File: src/rtl/matmul_job_sequencer.sv
// Job sequencer for the i4 x i8 MAC array: loads weights/activations from a byte stream,
// steps K_LEN accumulate cycles, then drains each slice's accumulator. Option: WEIGHT_REUSE_EN.
module matmul_job_sequencer #(
  parameter int unsigned COMPUTE_SLICES = 4,
  parameter int unsigned K_LEN          = 8,
  parameter int unsigned ACC_W          = 16
) (
  input  logic clk,
  input  logic rst,
  input  logic start,
`ifdef WEIGHT_REUSE_EN
  input  logic reuse_w,
`endif
  input  logic in_valid,
  output logic in_ready,
  output logic w_we,
  output logic [((COMPUTE_SLICES*K_LEN/2) > 1 ? $clog2(COMPUTE_SLICES*K_LEN/2) : 1)-1:0] w_addr,
  output logic a_we,
  output logic [$clog2(K_LEN)-1:0] a_addr,
  output logic acc_en,
  output logic acc_clr,
  output logic [$clog2(K_LEN)-1:0] k_idx,
  output logic out_valid,
  input  logic out_ready,
  output logic [(COMPUTE_SLICES > 1 ? $clog2(COMPUTE_SLICES) : 1)-1:0] out_sel,
  output logic byte_sel,
  output logic busy,
  output logic done
);

  localparam int unsigned WBytes     = COMPUTE_SLICES * K_LEN / 2;
  localparam int unsigned WAddrW     = (WBytes > 1) ? $clog2(WBytes) : 1;
  localparam int unsigned KW         = $clog2(K_LEN);
  localparam int unsigned SelW       = (COMPUTE_SLICES > 1) ? $clog2(COMPUTE_SLICES) : 1;
  localparam int unsigned DrainBytes = COMPUTE_SLICES * (ACC_W / 8);
  localparam int unsigned MaxA       = (WBytes > K_LEN) ? WBytes : K_LEN;
  localparam int unsigned MaxCnt     = (MaxA > DrainBytes) ? MaxA : DrainBytes;
  localparam int unsigned CntW       = $clog2(MaxCnt) + 1;

  typedef enum logic [2:0] {StIdle, StLoadW, StLoadA, StCompute, StDrain, StDone} state_e;

  state_e            state_q, state_d;
  logic [CntW-1:0]   cnt_q, cnt_d;
  logic              skip_w;
  logic              w_load_last;

  // One counter serves every phase; it is cleared on each phase transition.
  assign w_load_last = (state_q == StLoadW) && in_valid && (cnt_q == CntW'(WBytes - 1));

`ifdef WEIGHT_REUSE_EN
  logic w_loaded_q;

  always_ff @(posedge clk or posedge rst) begin
    if (rst) begin
      w_loaded_q <= 1'b0;
    end else if (w_load_last) begin
      w_loaded_q <= 1'b1;
    end
  end

  assign skip_w = reuse_w & w_loaded_q;
`else
  assign skip_w = 1'b0;
`endif

  always_ff @(posedge clk or posedge rst) begin
    if (rst) begin
      state_q <= StIdle;
      cnt_q   <= '0;
    end else begin
      state_q <= state_d;
      cnt_q   <= cnt_d;
    end
  end

  always_comb begin
    state_d = state_q;
    cnt_d   = cnt_q;
    unique case (state_q)
      StIdle: begin
        if (start) begin
          cnt_d   = '0;
          state_d = skip_w ? StLoadA : StLoadW;
        end
      end
      StLoadW: begin
        if (in_valid) begin
          if (w_load_last) begin
            cnt_d   = '0;
            state_d = StLoadA;
          end else begin
            cnt_d = cnt_q + 1'b1;
          end
        end
      end
      StLoadA: begin
        if (in_valid) begin
          if (cnt_q == CntW'(K_LEN - 1)) begin
            cnt_d   = '0;
            state_d = StCompute;
          end else begin
            cnt_d = cnt_q + 1'b1;
          end
        end
      end
      StCompute: begin
        if (cnt_q == CntW'(K_LEN - 1)) begin
          cnt_d   = '0;
          state_d = StDrain;
        end else begin
          cnt_d = cnt_q + 1'b1;
        end
      end
      StDrain: begin
        if (out_ready) begin
          if (cnt_q == CntW'(DrainBytes - 1)) begin
            cnt_d   = '0;
            state_d = StDone;
          end else begin
            cnt_d = cnt_q + 1'b1;
          end
        end
      end
      StDone:  state_d = StIdle;
      default: state_d = StIdle;
    endcase
  end

  // Addresses are masked outside their phase so idle outputs stay at zero.
  always_comb begin
    in_ready  = (state_q == StLoadW) || (state_q == StLoadA);
    w_we      = (state_q == StLoadW) && in_valid;
    a_we      = (state_q == StLoadA) && in_valid;
    w_addr    = (state_q == StLoadW) ? cnt_q[WAddrW-1:0] : '0;
    a_addr    = (state_q == StLoadA) ? cnt_q[KW-1:0] : '0;
    acc_en    = (state_q == StCompute);
    acc_clr   = (state_q == StCompute) && (cnt_q == '0);
    k_idx     = (state_q == StCompute) ? cnt_q[KW-1:0] : '0;
    out_valid = (state_q == StDrain);
    out_sel   = (state_q == StDrain) ? cnt_q[SelW:1] : '0;
    byte_sel  = (state_q == StDrain) && cnt_q[0];
    busy      = (state_q != StIdle);
    done      = (state_q == StDone);
  end

endmodule

File: config.mk
export PLATFORM = ihp-sg13g2
export DESIGN_NAME = matmul_job_sequencer
export DESIGN_NICKNAME = d
export VERILOG_FILES = /design/src/rtl/matmul_job_sequencer.sv
export SDC_FILE = /design/constraint.sdc
export NUM_CORES = 1
export LEC_CHECK = 0
export CAP_MARGIN = 20
export CORE_AREA = 18 18 81 84
export CTS_CLUSTER_SIZE = 6
export DETAILED_ROUTE_END_ITERATION = 10
export DIE_AREA = 0 0 99 102
export DONT_BUFFER_PORTS = 1
export SETUP_SLACK_MARGIN = 0.5
export SLEW_MARGIN = 10
export SYNTH_ARGS = -nofsm -noshare
export SYNTH_HDL_FRONTEND = slang
export SYNTH_SLANG_ARGS = --single-unit
export TNS_END_PERCENT = 100
File: constraint.sdc
create_clock -name clk -period 2.8 [get_ports clk]
set_input_delay 0.28 -clock clk [delete_from_list [all_inputs] [get_ports clk]]
set_output_delay 0.28 -clock clk [all_outputs]
set_load 0.01 [all_outputs]
==> run metrics, run 1 <==
design area 1196 sq um; post-CTS sizing 0; aggregate global routing overflow 0; count leader, synth and2_1; Placer Congestion 0.5710; n_diodes 0; Rel. slew slack 87.03%; Die Wd 99 microns; Register Area 391.9 sq um; Netlist cell types 28; Metal3 WL 1.234 mm; antenna violations before repair 0; Pre-Repair DR Iteration Count 4; Via density 6.526; HPWL Detailed 2.196 mm; Final TNS setup 0 ns; WL Metal4 76 microns; fin nets 102; post-route worst setup slack 1.416 ns; Seq/Total Area, Yosys 30.90%; Max Buffers Root-to-Sink 2; FMAX 0.7226 GHz; Post-Syn Instances 94; Area Overhead vs Synth -5.722%; Reg clk slew, reported paths 0.05 ns; CP Capture Type output pin; critical path required time 2.52 ns; Hold Path Class input pin to flop; via count 620; Multi-input gate area 687.7 sq um; H-tree Lvls 1; tap cells 0; cell taking the most area after synthesis dfrbpq_1; worst clock skew 0.0003644 ns; DP Worst Slack 1.469 ns; post-CTS setup buffer count 0; Slew Viols, Final 0; mean routed wirelength per cell 28.11 microns; # DRC 0; final setup fails 0; clock buffer count from CTS 3; startpoint types flop; RSZ-0062 raised after global routing false; WP data arrival 1.10 ns; Worst Path Max Fanout 7; pins over their fanout limit 0; pin count of the biggest net entering global routing 9; first-pass GRT wire length 4.255 mm; worst-margin pin slew 0.3252 ns; Syn Nets 99; Skew-Pair Late Insertion Delay 0.15 ns; die height 102 microns; number of global-route vias before repair 603; share of layout cells above drive strength 1 9.474%; DRT iter0 DRCs 38; syn_area_per_cell 13.49 sq um; hold buffers post-CTS 0; Lkg Pwr 177.4 nW; most used flip-flop cell after synthesis dfrbpq_1; Placed Area 1168 sq um; # rows 17; ranking of synthesized cells by area dfrbpq_1, and2_1, o21ai_1, inv_1, buf_8; Synth top area share 30.90%; Clock Root Buffer buf_2; Die Area 10100 sq um; # fillers 284; max cap viols 0; status finished, final reports clean; Core Footprint 4010 sq um; Finished Core Util 29.82%; fin cells 95; CTS Sinks 8; #FFs+latches synth 8; CTS tree done; final worst-path cycle share 49.43%; crit path time final 1.384 ns; Post-synth top cells and2_1, o21ai_1, inv_1, dfrbpq_1, nand2_1; # port buffers 0; gr usage total 4.015%; PD cells 397.8 nW/um^2; post-synthesis cell area 1268 sq um; Worst VDD drop 1.758 mV; critical setup path kind flop to output pin; Hold Vio Cnt, Final 0; Post-Route WL 2.670 mm; Initial Util 31.63%; I/O pins 26; dpl cells 92; post-route ant nets 0; Ys Warns 1; DRT Metal2 WL 1.360 mm
[per-layer routing]
| metal | part of all wire [%] | vias to the layer above | GRT usage (%) |
|---|---|---|---|
| Metal3 | 46 | 19 | 6.094 |
| Metal2 | 51 | 284 | 10.39 |
| Metal1 | - | 317 | - |
| Metal5 | 0 | - | 0 |
| Metal4 | 2.8 | 0 | 0 |
[through the flow]
| stage | hold slack, ns | total power [mW] |
|---|---|---|
| 2_1_floorplan | 0.3117 | 0.4436 |
| 3_3_place_gp | 0.3503 | 0.4253 |
| 3_5_place_dp | 0.3580 | 0.4333 |
| 4_1_cts | 0.2014 | 0.4782 |
| 5_1_grt | 0.2020 | 0.5143 |
| 6_report | 0.2089 | 0.4757 |
[cell families (layout without fill, tap and decap cells)]
logic type             count (synthesis)  in the layout  synth area share (%)
XOR/XNOR                               2              2                 2.289
flip-flops                             8              8                 30.90
AO/OA/AOI/OAI                         15             15                 11.15
multiplexers                           3              3                 4.435
buffers and inverters                 16             17                 14.88
AND/OR/NAND/NOR                       50             50                 36.34
[sequential cells by signal, summed over array words and instances, names as in the netlist]
register  cells
cnt_q         5
state_q       3
[power breakdown]
group	switching (mW)	total, mW	internal, mW
sequential	0.0208	0.224	0.203
combinational	0.129	0.207	0.0780
clock	0.0242	0.0456	0.0212
[cells in the final DEF, fill, tap and decap left out, types with 2 or more instances in the layout]
cell,Yosys,final
nand3_1,4,4
o21ai_1,11,11
nor2b_1,2,2
dfrbpq_1,8,8
buf_2,0,3
inv_1,9,9
buf_1,1,4
mux2_1,2,2
and2_1,18,18
or4_1,2,2
or2_1,3,3
nand2_1,6,6
or2_2,2,2
nor4_1,2,2
a22oi_1,3,3
nor2_1,5,5
xnor2_1,2,2
[area by class of cell]
type | instances | area share (%)
clock buffer | 3 | 2.276
inverter | 10 | 5.008
sequential | 8 | 32.78
timing repair buffer | 4 | 2.428
multi-input combinational | 70 | 57.51
[worst paths after layout]
kind,startpoint,endpoint,slack [ns],cells past startpoint
worst max-delay path,state_q[1],acc_clr,1.42,3
worst min-delay path,start,cnt_q[3],0.21,1
worst max register to register,state_q[0],cnt_q[1],1.45,6
worst min register to register,cnt_q[3],cnt_q[3],0.38,2
max in group asynchronous,rst,state_q[2],2.33,1
min in group asynchronous,rst,cnt_q[1],0.45,1
[critical path: stages, from the launching register on]
cell      delay, ns
dfrbpq_1       0.28
nor2b_1        0.22
nand2_1        0.15
nor4_1         0.31
No activity file was read; power rests on OpenSTA's default activity.
==> run 2, diff against run 1 <==
- clock period: 2.8 -> 1.4 ns (I/O delays scaled with it)
==> run 2 against run 1 <==
Sequential power rose by 100%. Largest cell class unchanged. Highest routed layer unchanged. Clock skew up 0.0030 ns. Hold slack worse by 0.14 ns. Worst setup slack got worse by 1.1 ns.
==> run metrics, run 2 (synthesis gave the netlist of run 1 again) <==
Power Total 1.208 mW; mean routed wirelength per cell 25.18 microns; fin cells 137; Clock Root Buffer buf_2; CTS Sinks 8; DRT iter0 DRCs 56; fin nets 143; Lkg Pwr 155.7 nW; Worst R2R Start state_q[0]; tap cells 0; antenna violations before repair 0; Die Area 10100 sq um; pins over their fanout limit 0; gr usage total 4.746%; Via density 6.036; Post-Route WL 3.449 mm; reg2reg setup slack 0.31 ns; Initial Util 31.63%; CTS tree done; clock network fraction of total power 8.3%; Hold Vio Cnt, Final 0; # rows 17; Worst Path Max Fanout 4; Die Wd 99 microns; reg2reg path depth 7; first-pass GRT wire length 5.191 mm; Area Overhead vs Synth 29.76%; Largest register FFs 5; Worst VDD drop 3.068 mV; Hold Path Class input pin to flop; Skew-Pair Late Insertion Delay 0.15 ns; HPWL Detailed 2.257 mm; Max Buffers Root-to-Sink 2; clock buffer count from CTS 3; final setup fails 0; Critical Path End state_q[0]; FMAX 0.9211 GHz; Core Footprint 4010 sq um; number of global-route vias before repair 759; hold_sp start; crit path time final 1.086 ns; via count 827; Final TNS setup 0 ns; Comb power frac 53.8%; Placer Congestion 0.5534; status finished, final reports clean; Critical path origin state_q[0]; worst clock skew 0.003399 ns; # port buffers 0; biggest regs cnt_q x5, state_q x3; Rel. slew slack 90.18%; WP data arrival 1.11 ns; worst-margin pin slew 0.2462 ns; critical path required time 1.42 ns; # DRC 0; final worst-path cycle share 77.55%; Largest Register cnt_q; Seq pwr share 37.9%; dpl cells 92; pin count of the biggest net entering global routing 9; net switching power 0.4189 mW; CP Capture Type flop; Slew Viols, Final 0; commonest non-fill, non-tap cell in the layout buf_1; hold buffers post-CTS 0; critical setup path kind flop to flop; post-route ant nets 0; startpoint types flop; aggregate global routing overflow 0; H-tree Lvls 1; max cap viols 0; Pre-Repair DR Iteration Count 4; FF-to-FF End state_q[0]; sw frac 34.68%; RSZ-0062 raised after global routing true; internal power 0.7889 mW; share of layout cells above drive strength 1 35.77%; Reg clk slew, reported paths 0.05 ns; I/O pins 26; commonest non-fill, non-tap cells in the layout buf_1, and2_2, o21ai_1; n_diodes 0; die height 102 microns; PD cells 734.0 nW/um^2
## run 2: metrics by stage
| stage | hold slack (ns) | utilization [%] | cell area (sq um) | setup WS, ns |
|---|---|---|---|---|
| finish | 0.06584 | 41.04 | 1646 | 0.3143 |
| global route | 0.05855 | 41.04 | 1646 | 0.2414 |
| CTS | 0.06600 | 37.51 | 1504 | 0.3538 |
| detailed placement | 0.2296 | 29.19 | 1170 | 0.2214 |
| global placement | 0.2261 | 29.19 | 1170 | 0.2908 |
| floorplan | 0.2192 | - | 1270 | 0.3974 |
## run 2: final cells by class
type	instances	area, sq um
clock buffers	4	34.47
fillers	262	2364
inverters	10	67.13
multi-input cells	70	756.6
flip-flops and latches	8	402.8
repair buffers	45	384.7
## run 2: worst max-delay path: stages (launching register included)
cell	delay (ns)
dfrbpq_2	0.21
buf_8	0.08
nor2_2	0.06
nand2_2	0.10
o21ai_1	0.24
buf_1	0.12
nand3b_1	0.07
nand3_1	0.08
## run 2: how the worst min path moves through the flow
| stage | to | cells after the start | slack [ns] |
|---|---|---|---|
| finish | cnt_q[3] | 1 | 0.07 |
| CTS | cnt_q[3] | 1 | 0.07 |
| detailed placement | cnt_q[3] | 1 | 0.23 |
| global placement | cnt_q[3] | 1 | 0.23 |
| global route | cnt_q[3] | 1 | 0.06 |
| floorplan | cnt_q[3] | 1 | 0.22 |
## run 2: repair_timing
| action | CTS | global route |
|---|---|---|
| gates resized for setup | 27 | 13 |
| setup buffers | 29 | 12 |
| setup endpoints to repair | 26 | 27 |
| pin swaps | 16 | 8 |
## run 2: per-layer routing
layer / track usage, % / vias up / routed length, microns
Metal2: 12.41 / 383 / 1781
Metal4: 0.2351 / 0 / 195
Metal5: 0 / - / 0
Metal1: - / 398 / -
Metal3: 6.912 / 46 / 1472
## run 2: power groups by stage
stage | Sequential (mW) | Clock [mW] | Combinational, mW
2_1_floorplan | 0.443 | 0 | 0.447
4_1_cts | 0.455 | 0.100 | 0.549
5_1_grt | 0.463 | 0.116 | 0.716
3_5_place_dp | 0.459 | 0 | 0.414
3_3_place_gp | 0.457 | 0 | 0.398
6_report | 0.457 | 0.100 | 0.650
